File: src/rtl/mult_div_ctrl.sv
// ---------------------------------------------------------------------------
// mult_div_ctrl
//   Iterative signed 32x32 multiplier (radix-2 Booth) and signed 32/32
//   divider (restoring, on magnitudes) sharing one 65-bit accumulator.
//   One iteration per clock, 32 iterations, commit on the following edge.
//
// Ports
//   clk        : system clock, all state updates on the rising edge
//   reset      : synchronous active-low reset
//   start_mult : request signed multiply op_a * op_b (wins over start_div)
//   start_div  : request signed divide op_a / op_b
//   op_a, op_b : operands, sampled only on the acceptance edge in IDLE
//   hi, lo     : registered result (product[63:32]/[31:0] or rem/quot)
//   busy       : operation in progress
//   done       : one-cycle pulse when hi/lo hold a new result
//   div_zero   : one-cycle pulse on divide by zero (exception build only)
//
// Configuration
//   MULTDIV_DIVZERO_EXC_EN : when defined, a divide with op_b == 0 skips the
//   iterations, leaves hi/lo untouched and pulses div_zero together with
//   done. When undefined, div_zero is tied low and divide by zero runs the
//   normal path (quotient all ones in magnitude, remainder = op_a).
// ---------------------------------------------------------------------------
module mult_div_ctrl (
  input  logic        clk,
  input  logic        reset,
  input  logic        start_mult,
  input  logic        start_div,
  input  logic [31:0] op_a,
  input  logic [31:0] op_b,
  output logic [31:0] hi,
  output logic [31:0] lo,
  output logic        busy,
  output logic        done,
  output logic        div_zero
);

  typedef enum logic [1:0] {IDLE = 2'd0, MULT = 2'd1, DIV = 2'd2, DONE = 2'd3} state_t;

  state_t      state_reg, state_next;
  logic [4:0]  count_reg;
  // Multiply: {A[31:0], Q[31:0], q_minus1}. Divide: {R[32:0], Q[31:0]}.
  logic [64:0] acc_reg;
  logic [31:0] m_reg;       // multiplicand, or divisor magnitude
  logic        is_div_reg;
  logic        neg_q_reg;   // quotient sign at commit
  logic        neg_r_reg;   // remainder sign at commit
  logic [31:0] hi_reg, lo_reg;
  logic        done_reg;
  logic        div_zero_start;
  logic        commit_en;

  logic [31:0] abs_a, abs_b;
  assign abs_a = op_a[31] ? (32'd0 - op_a) : op_a;
  assign abs_b = op_b[31] ? (32'd0 - op_b) : op_b;

  // Booth step. A is sign-extended to 33 bits so that subtracting the most
  // negative multiplicand cannot overflow; the 33-bit sum's MSB then becomes
  // the correct sign bit after the arithmetic right shift.
  logic [32:0] booth_a, booth_m, booth_sum;
  logic [64:0] booth_next;
  always_comb begin
    booth_a = {acc_reg[64], acc_reg[64:33]};
    booth_m = {m_reg[31], m_reg};
    case (acc_reg[1:0])
      2'b01:   booth_sum = booth_a + booth_m;
      2'b10:   booth_sum = booth_a - booth_m;
      default: booth_sum = booth_a;
    endcase
    booth_next = {booth_sum, acc_reg[32:1]};
  end

  // Restoring division step: shift the next dividend bit into the partial
  // remainder, keep the difference when no borrow occurs.
  logic [32:0] div_shift;
  logic [33:0] div_trial;
  logic [64:0] div_next;
  always_comb begin
    div_shift = {acc_reg[63:32], acc_reg[31]};
    div_trial = {1'b0, div_shift} - {2'b00, m_reg};
    if (!div_trial[33])
      div_next = {div_trial[32:0], acc_reg[30:0], 1'b1};
    else
      div_next = {div_shift, acc_reg[30:0], 1'b0};
  end

  logic [31:0] quo_fix, rem_fix;
  assign quo_fix = neg_q_reg ? (32'd0 - acc_reg[31:0])  : acc_reg[31:0];
  assign rem_fix = neg_r_reg ? (32'd0 - acc_reg[63:32]) : acc_reg[63:32];

  always_comb begin
    state_next = state_reg;
    case (state_reg)
      IDLE: begin
        if (start_mult)
          state_next = MULT;
        else if (start_div)
          state_next = div_zero_start ? DONE : DIV;
      end
      MULT, DIV: if (count_reg == 5'd31) state_next = DONE;
      DONE:      state_next = IDLE;
      default:   state_next = IDLE;
    endcase
  end

  always_ff @(posedge clk) begin
    if (!reset) begin
      state_reg  <= IDLE;
      count_reg  <= '0;
      acc_reg    <= '0;
      m_reg      <= '0;
      is_div_reg <= 1'b0;
      neg_q_reg  <= 1'b0;
      neg_r_reg  <= 1'b0;
      hi_reg     <= '0;
      lo_reg     <= '0;
      done_reg   <= 1'b0;
    end else begin
      state_reg <= state_next;
      done_reg  <= 1'b0;
      case (state_reg)
        IDLE: begin
          count_reg <= '0;
          if (start_mult) begin
            acc_reg    <= {32'd0, op_b, 1'b0};
            m_reg      <= op_a;
            is_div_reg <= 1'b0;
          end else if (start_div) begin
            acc_reg    <= {33'd0, abs_a};
            m_reg      <= abs_b;
            is_div_reg <= 1'b1;
            neg_q_reg  <= op_a[31] ^ op_b[31];
            neg_r_reg  <= op_a[31];
          end
        end
        MULT: begin
          acc_reg   <= booth_next;
          count_reg <= count_reg + 5'd1;
        end
        DIV: begin
          acc_reg   <= div_next;
          count_reg <= count_reg + 5'd1;
        end
        DONE: begin
          done_reg <= 1'b1;
          if (commit_en) begin
            hi_reg <= is_div_reg ? rem_fix : acc_reg[64:33];
            lo_reg <= is_div_reg ? quo_fix : acc_reg[32:1];
          end
        end
        default: ;
      endcase
    end
  end

`ifdef MULTDIV_DIVZERO_EXC_EN
  logic dz_reg, div_zero_reg;
  assign div_zero_start = start_div && (op_b == 32'd0);
  assign commit_en      = !dz_reg;
  assign div_zero       = div_zero_reg;

  always_ff @(posedge clk) begin
    if (!reset) begin
      dz_reg       <= 1'b0;
      div_zero_reg <= 1'b0;
    end else begin
      div_zero_reg <= (state_reg == DONE) && dz_reg;
      // Re-evaluated every idle cycle; frozen once an operation is accepted.
      if (state_reg == IDLE)
        dz_reg <= !start_mult && div_zero_start;
    end
  end
`else
  assign div_zero_start = 1'b0;
  assign commit_en      = 1'b1;
  assign div_zero       = 1'b0;
`endif

  assign hi   = hi_reg;
  assign lo   = lo_reg;
  assign busy = (state_reg != IDLE);
  assign done = done_reg;

endmodule

File: config.mk
export PLATFORM = asap7
export DESIGN_NAME = mult_div_ctrl
export DESIGN_NICKNAME = d
export VERILOG_FILES = /design/src/rtl/mult_div_ctrl.sv
export SDC_FILE = /design/constraint.sdc
export NUM_CORES = 1
export LEC_CHECK = 0
export BUFFER_PORTS_ARGS = -buffer_cell BUFx2_ASAP7_75t_R
export CAP_MARGIN = 5
export CORE_MARGIN = 2
export CORE_UTILIZATION = 25
export CORNER = BC
export CTS_BUF_LIST = BUFx4_ASAP7_75t_R
export DETAILED_ROUTE_END_ITERATION = 10
export SETUP_SLACK_MARGIN = 2.0
export SLEW_MARGIN = 40
export SYNTH_ARGS = -nofsm -noshare
export SYNTH_HDL_FRONTEND = slang
export SYNTH_SLANG_ARGS = --single-unit
File: constraint.sdc
# times in ps, capacitances in fF
create_clock -name clk -period 540 [get_ports clk]
set_input_delay 108 -clock clk [delete_from_list [all_inputs] [get_ports clk]]
set_output_delay 108 -clock clk [all_outputs]
set_load 3 [all_outputs]
After elaboration in Yosys (flattened, before gate mapping)
Index checks and enable logic that the tools add are counted.
- register bits: 172
- output and inout bits: 67
- input bits: 68
- bitwise gates (word level): 2
- reduce and logical (&&, ||, !) cells: 11
- add/sub/neg operators: 8
- multiplexer cells: 21
- equality and inequality tests: 9
- operator list (operator ; count):
    $mux W32 ; 8
    $mux W65 ; 3
    $pmux W65 S3 ; 1
    $sub A1 B32 Y32 const A ; 4
    $pmux W33 S2 ; 1
    $sub A33 B32 Y34 ; 1
    $add A32 B32 Y33 ; 1
    $sub A32 B32 Y33 ; 1
    $pmux W5 S2 ; 1
    $eq A2 B2 Y1 const B ; 3
    $mux W2 ; 3
    $pmux W2 S3 ; 1
    $reduce_and A2 Y1 ; 3
    $reduce_and A3 Y1 ; 2
    $reduce_bool A2 Y1 ; 3
    $add A5 B1 Y5 const B ; 1
    $eq A5 B5 Y1 const B ; 1
    $eq A2 B1 Y1 const B ; 2
    $mux W1 ; 3
    $ne A3 B1 Y1 const B ; 1
    $ne A3 B3 Y1 const B ; 1
    $reduce_bool A3 Y1 ; 1
    $logic_not A2 Y1 ; 1
    $ne A2 B1 Y1 const B ; 1
    other kinds (3) ; 3

Logic depth before layout (Yosys ltp)
Gate-level depths: netlist (run 1).
- depth after elaboration: 5
- depth in mapped cells: 17
- depth with buffers taken out: 15

Least setup slack after synthesis (run 1)
No wires, ideal clock.
- path type: input port to flip-flop
- from: input op_a[3]
- to: register acc_reg[28]
- required time: 529.9 ps
- buffers on the path: 0
- stages on the path: 13
- path slack: 46.2 ps
- data arrival time: 483.8 ps
- cells stage by stage: OR5x1 > OR5x1 > OR5x1 > OR4x2 > OR3x2 > OR4x2 > OR4x2 > OA21x2 > XOR2x1 > OA21x2 > OR3x1 > OA211x2 > OA211x2
- cells in the longest elaborated chain, start to end: 5
- ends and longest elaborated chain (what ; RTL line ; source):
    from (decl) ; 29 ; input logic [31:0] op_a,
    $sub A1 B32 Y32 ; 54 ; assign abs_a = op_a[31] ? (32'd0 - op_a) : op_a;
    $mux W32 ; 54 ;
    $mux W65 ; 128 ; end else if (start_div) begin
    $mux W65 ; 124 ; if (start_mult) begin
    $pmux W65 S3 ; 121 ; case (state_reg)
    to (signal assigned) ; 125 ; acc_reg <= {32'd0, op_b, 1'b0};
    to (signal assigned) ; 129 ; acc_reg <= {33'd0, abs_a};
    to (signal assigned) ; 137 ; acc_reg <= booth_next;
    to (decl) ; 43 ; logic [64:0] acc_reg;
No other way between the ends. The select of a mux whose other input is x is not followed.
A chain may end at the register's enable or synchronous reset.

Final worst setup path (run 1)
- from: input op_b[1]
- to: register m_reg[30]
- cells in the longest elaborated chain, start to end: 4
- ends and longest elaborated chain (what ; RTL line ; source):
    from (decl) ; 30 ; input logic [31:0] op_b,
    $sub A1 B32 Y32 ; 55 ; assign abs_b = op_b[31] ? (32'd0 - op_b) : op_b;
    $mux W32 ; 55 ;
    $mux W32 ; 128 ;
    $mux W32 ; 124 ;
    to (signal assigned) ; 126 ; m_reg <= op_a;
    to (signal assigned) ; 130 ; m_reg <= abs_b;
    to (decl) ; 44 ; logic [31:0] m_reg;
No other way between the ends. The select of a mux whose other input is x is not followed.

==> flow_summary.ini, run 1 <==
[outcome]
status = finished, final reports clean

[power]
power.leakage_nw = 205
p_seq_share_pct = 17.4
ir_worst_vdd_mv = 5.52
comb_power_share_pct = 76.6
netSwitchingFraction_pct = 44.4
pwr-share-clk_pct = 6.0
p_int_w = 0.00288
power_density_mw_per_mm2 = 17900
p_switching_w = 0.00230

[clock_network]
tritoncts = done
clkSinkCount = 172
cts_root_buf = BUFx4
postCtsSetupRepairBufs = 0
clk_pin_slew_worst_paths_ps = 21
post_cts_resized = 0
cts_buffer_depth = 2
htreeDepth = 4
clkLatencyLatePin_ps = 66
cts_buffers = 17
cts_hold_buffers = 0

[routing]
routed_wl_um = 7830
drc = 0
drtIter0Drc = 528
wl_m3_um = 3710
ant_nets = 0
via_per_inst = 8.23
wl_m2_um = 3220
drtPass1Iterations = 4
wl_per_cell_um = 2.94
vias = 21912
wl_m4_um = 724

[setup_path]
arrival_ps = 531
cpMostUsedCell = OR4x1
crit_required_ps = 604
cp_slowest_stage_delay_ps = 44
cp_max_fo = 8
crit_chain = BUFx2 > OR4x1 > OR5x1 > OR3x1 > OR4x1 > OR4x1 > OR3x1 > OR4x1 > OR4x1 > OA21x2 > XNOR2x2 > NAND2x1 > OA211x2 > OA21x2
crit_slowest_cell = OR5x1
critPathCaptureType = flip-flop
worstSetupPathType = input port to flip-flop
ff2ff_setup_slack_ps = 78
start_kind = input port

[layout]
multi_input_area_um2 = 202
final_layout_size_suffix_gt1_share_pct = 45.0
layout-area-overhead-vs-synth_pct = 4.91
fin_area_um2 = 289
largest_reg_flops = 65
num_antenna_cells = 0
final_cell_mix = 266 x XNOR2x2, 216 x INVx1, 181 x NAND2x1, 171 x DFFHQNx1, 160 x OA211x2
regArea_um2 = 50.2
nNetsFinal = 2414
final_common_cell = XNOR2x2
fillCellCount = 4967

[sta]
hold_viol = 0
worstMarginPinSlew_ps = 163
final.period_utilization_pct = 86.6
rsz0062_at_grt = no
tns_ps = 0
fin_skew_ps = 5.35
maxSlewHeadroom_pct = 49.1
setup_viol = 0
layout_min_cycle_time_ps = 467
fmax_mhz = 2140
drv_slew = 0
worst_hold_slack_ps = 35.4

[global_route]
track_usage_pct = 6.55
grt-ovfl-total = 0
grt_pass1_wl_um = 11400
grt_pass1_vias = 18591
grt_max_degree = 105

[synthesis]
syn_inst = 2332
synth_area_um2 = 276
avgSynthCellArea_um2 = 0.118
syn_nets = 2403
yosys_warnings = 1
ys_async_sr_fraction_pct = 0
ys_types = 48
ys.flop_type = DFFHQNx1
synth_seq_cells = 172
yosysSeqAreaShare_pct = 18.2

[placed_design]
gp_congestion = 0.588
dp_hpwl_um = 5980
io_buffers = 133
place_area_um2 = 285

[min_path]
hp-class = flip-flop to flip-flop

[die]
start_util_pct = 25.3
num_rows = 122
core_mm2 = 0.00109
dieArea_mm2 = 0.00139
die_w_um = 37.2
die_h_um = 37.2
pin_count = 135

[job]
max-cap-violations = 0
## stage by stage
step,utilization [%],std cells,setup WS [ps],power [W]
3_3_place_gp,26.1,2626,10.4,0.00485
5_1_grt,26.5,2662,69.0,0.00535
2_1_floorplan,-,2332,46.2,0.00445
3_5_place_dp,26.1,2626,9.57,0.00486
4_1_cts,26.4,2658,86.8,0.00516
6_report,26.5,2662,72.6,0.00518
## per-layer routing
metal	track usage, %	vias up	share of wire, %
M2	15.9	12387	41
M5	1.37	2	2.3
M7	0	-	0
M3	12.8	1167	47
M4	1.81	127	9.2
M1	-	8229	-
M6	0	0	0
## critical path, delay by kind of cell
family                    cells  cell delay, ps
and+or+nand+nor               9             308
AOI/OAI and AO/OA             3              70
buffers and inverters         1              16
xor gates and xnor gates      1              21
## Yosys cell counts, types with 24 or more instances
cell | number | area [µm²]
INVx1 | 217 | 9.49
MAJx2 | 41 | 5.38
XOR2x2 | 26 | 4.17
XNOR2x2 | 266 | 42.7
AO221x1 | 26 | 3.79
AO21x1 | 154 | 13.5
BUFx2 | 190 | 13.9
NAND2x1 | 181 | 15.8
DFFHQNx1 | 172 | 50.2
OR3x1 | 74 | 6.47
NOR2x1 | 64 | 5.60
AOI22x1 | 26 | 3.79
AND3x1 | 94 | 8.22
AOI211x1 | 68 | 11.9
AO32x1 | 26 | 3.03
OAI21x1 | 28 | 3.27
OR4x1 | 24 | 2.45
AND2x2 | 135 | 11.8
OA21x2 | 127 | 13.0
OA211x2 | 160 | 18.7
AND4x1 | 46 | 4.69
OR2x2 | 49 | 4.29
## worst paths after layout
check                               from          end  cells after the start
worst max-delay path             op_b[1]    m_reg[30]                     14
worst min-delay path              hi[29]       hi[29]                      1
worst max register to register  m_reg[7]  acc_reg[60]                     13
worst min register to register    hi[29]       hi[29]                      1
## layout make-up
type                       count  share of cell area [%]
clock buffer                  18                   0.635
clock inverter                14                   0.625
inverter                     217                    3.28
multi-input combinational   1749                    69.8
sequential                   172                    17.3
tap                          306                    3.08
tie                            1                  0.0151
timing repair buffer         185                    5.24
## power by group through the flow
stage	registers, W	logic [W]	clock network (W)
final	0.000899	0.00397	0.000311
after detailed placement	0.000919	0.00394	0
after global placement	0.000919	0.00393	0
after floorplan	0.000780	0.00367	0
after CTS	0.000898	0.00395	0.000315
after global routing	0.000911	0.00411	0.000331
## cell families after synthesis
group / after synthesis / share of synthesized area (%)
simple gates: 713 / 23.7
fa+ha+maj: 44 / 2.17
xor+xnor: 293 / 17.0
buf+inv: 410 / 8.60
flops: 172 / 18.2
other cells: 1 / 0.0159
compound gates: 699 / 30.3
(Power assumes the default switching activity.)
==> run 2, diff against run 1 <==
--- a/config.mk
+++ b/config.mk
@@ -12,6 +12,7 @@
 export CORNER = BC
 export CTS_BUF_LIST = BUFx4_ASAP7_75t_R
 export DETAILED_ROUTE_END_ITERATION = 10
+export RECOVER_POWER = 50
 export SETUP_SLACK_MARGIN = 2.0
 export SLEW_MARGIN = 40
 export SYNTH_ARGS = -nofsm -noshare
==> run 2 against run 1 <==
Compared with the run above:
- clock skew is 0.087 ps lower
- sequential power hardly changed
- critical endpoint unchanged
- die area stayed put
- largest cell class unchanged
==> flow_summary.ini, run 2 (synthesized netlist as in run 1, its figures left out) <==
[routing]
wl_m3_um = 3720
wl_per_cell_um = 2.94
drtIter0Drc = 472
wl_m4_um = 733
ant_nets = 0
routed_wl_um = 7830
drc = 0
wl_m2_um = 3200
drtPass1Iterations = 4
vias = 21931
via_per_inst = 8.24

[clock_network]
tritoncts = done
post_cts_resized = 0
htreeDepth = 4
clkSinkCount = 172
cts_root_buf = BUFx4
postCtsSetupRepairBufs = 0
cts_hold_buffers = 0
cts_buffers = 17
cts_buffer_depth = 2
clk_pin_slew_worst_paths_ps = 21
clkLatencyLatePin_ps = 66

[sta]
drv_slew = 0
fin_skew_ps = 5.27
tns_ps = 0
worstMarginPinSlew_ps = 177
final.period_utilization_pct = 86.4
worst_hold_slack_ps = 35.4
maxSlewHeadroom_pct = 44.8
rsz0062_at_grt = no
fmax_mhz = 2140
layout_min_cycle_time_ps = 466
setup_viol = 0
hold_viol = 0

[die]
start_util_pct = 25.3
die_h_um = 37.2
pin_count = 135
num_rows = 122
core_mm2 = 0.00109
dieArea_mm2 = 0.00139
die_w_um = 37.2

[layout]
num_antenna_cells = 0
nNetsFinal = 2414
final_cell_mix = 266 x XNOR2x2, 216 x INVx1, 181 x NAND2x1, 171 x DFFHQNx1, 160 x OA211x2
final_common_cell = XNOR2x2
fillCellCount = 4969
layout-area-overhead-vs-synth_pct = 4.84
post-route-util_pct = 26.5
final_layout_size_suffix_gt1_share_pct = 45.0
largest_reg_flops = 65

[setup_path]
ff2ff_setup_slack_ps = 79
worstReg2RegEnd = acc_reg[60]
worstSetupPathType = input port to flip-flop
critPathCaptureType = flip-flop
cp_max_fo = 8
start_kind = input port
r2r_start = m_reg[7]
arrival_ps = 530
reg2regPathDepth = 13
crit_required_ps = 603

[min_path]
worst_hold_path.endpoint = hi[29]
whs_path_depth = 1
min-delay-start = hi[29]
hp-class = flip-flop to flip-flop

[global_route]
track_usage_pct = 6.55
grt-ovfl-total = 0
grt_pass1_vias = 18591
grt_max_degree = 105
grt_pass1_wl_um = 11400

[power]
power_density_mw_per_mm2 = 17900
ir_worst_vdd_mv = 5.51
total_power_w = 0.00518
power.leakage_nw = 204

[outcome]
status = finished, final reports clean

[placed_design]
gp_congestion = 0.588
io_buffers = 133
dp_hpwl_um = 5980

[job]
max-cap-violations = 0
==> run 2: changes by cell type in the layout (fill, tap and decap cells not counted) <==
cell and delta:
BUFx6f -2, BUFx2 +6, BUFx3 -4
==> run 2: where the power goes <==
part           switching, W  internal, W  leakage [nW]
sequential         0.000217     0.000682          28.1
combinational       0.00187      0.00210           174
clock              0.000210     0.000100          2.47
total               0.00230      0.00288           204
==> run 2: critical path: stages <==
cell and delay [ps]:
BUFx2 16, OR4x1 37, OR5x1 44, OR3x1 30, OR4x1 37, OR4x1 36
OR3x1 39, OR4x1 41, OR4x1 39, OA21x2 22, XNOR2x2 21, NAND2x1 5
OA211x2 30, OA21x2 17
==> run 2: how the worst max path moves through the flow <==
stage             start          end  slack (ps)  cells past startpoint
2_1_floorplan   op_a[3]  acc_reg[28]          46                     13
3_3_place_gp    op_b[1]    m_reg[30]          10                     14
3_5_place_dp    op_b[1]    m_reg[30]          10                     14
4_1_cts         op_b[1]    m_reg[30]          87                     14
5_1_grt        m_reg[7]  acc_reg[60]          69                     13
6_report        op_b[1]    m_reg[30]          74                     14
==> run 2: layout make-up <==
class	count	area [µm²]	area share (%)
clock buffers	18	1.84	0.635
clock inverters	14	1.81	0.625
inverters	217	9.51	3.29
multi-input cells	1749	202	69.8
flip-flops and latches	172	50.2	17.3
well taps	306	8.92	3.08
tie cells	1	0.0437	0.0151
repair buffers	185	15.0	5.18
==> run 2: routing by layer <==
layer	part of all wire, %	GRT usage, %	vias up
M2	41	15.9	12410
M1	-	-	8229
M7	0	0	-
M6	0	0	0
M3	47	12.8	1158
M5	2.3	1.37	2
M4	9.4	1.81	132
==> run 2: stage by stage <==
step	cell area (µm²)	setup WS, ps	cells
2_1_floorplan	276	46.2	2332
3_3_place_gp	285	10.4	2626
3_5_place_dp	285	9.57	2626
4_1_cts	289	86.8	2658
5_1_grt	289	69.0	2662
6_report	289	73.7	2662
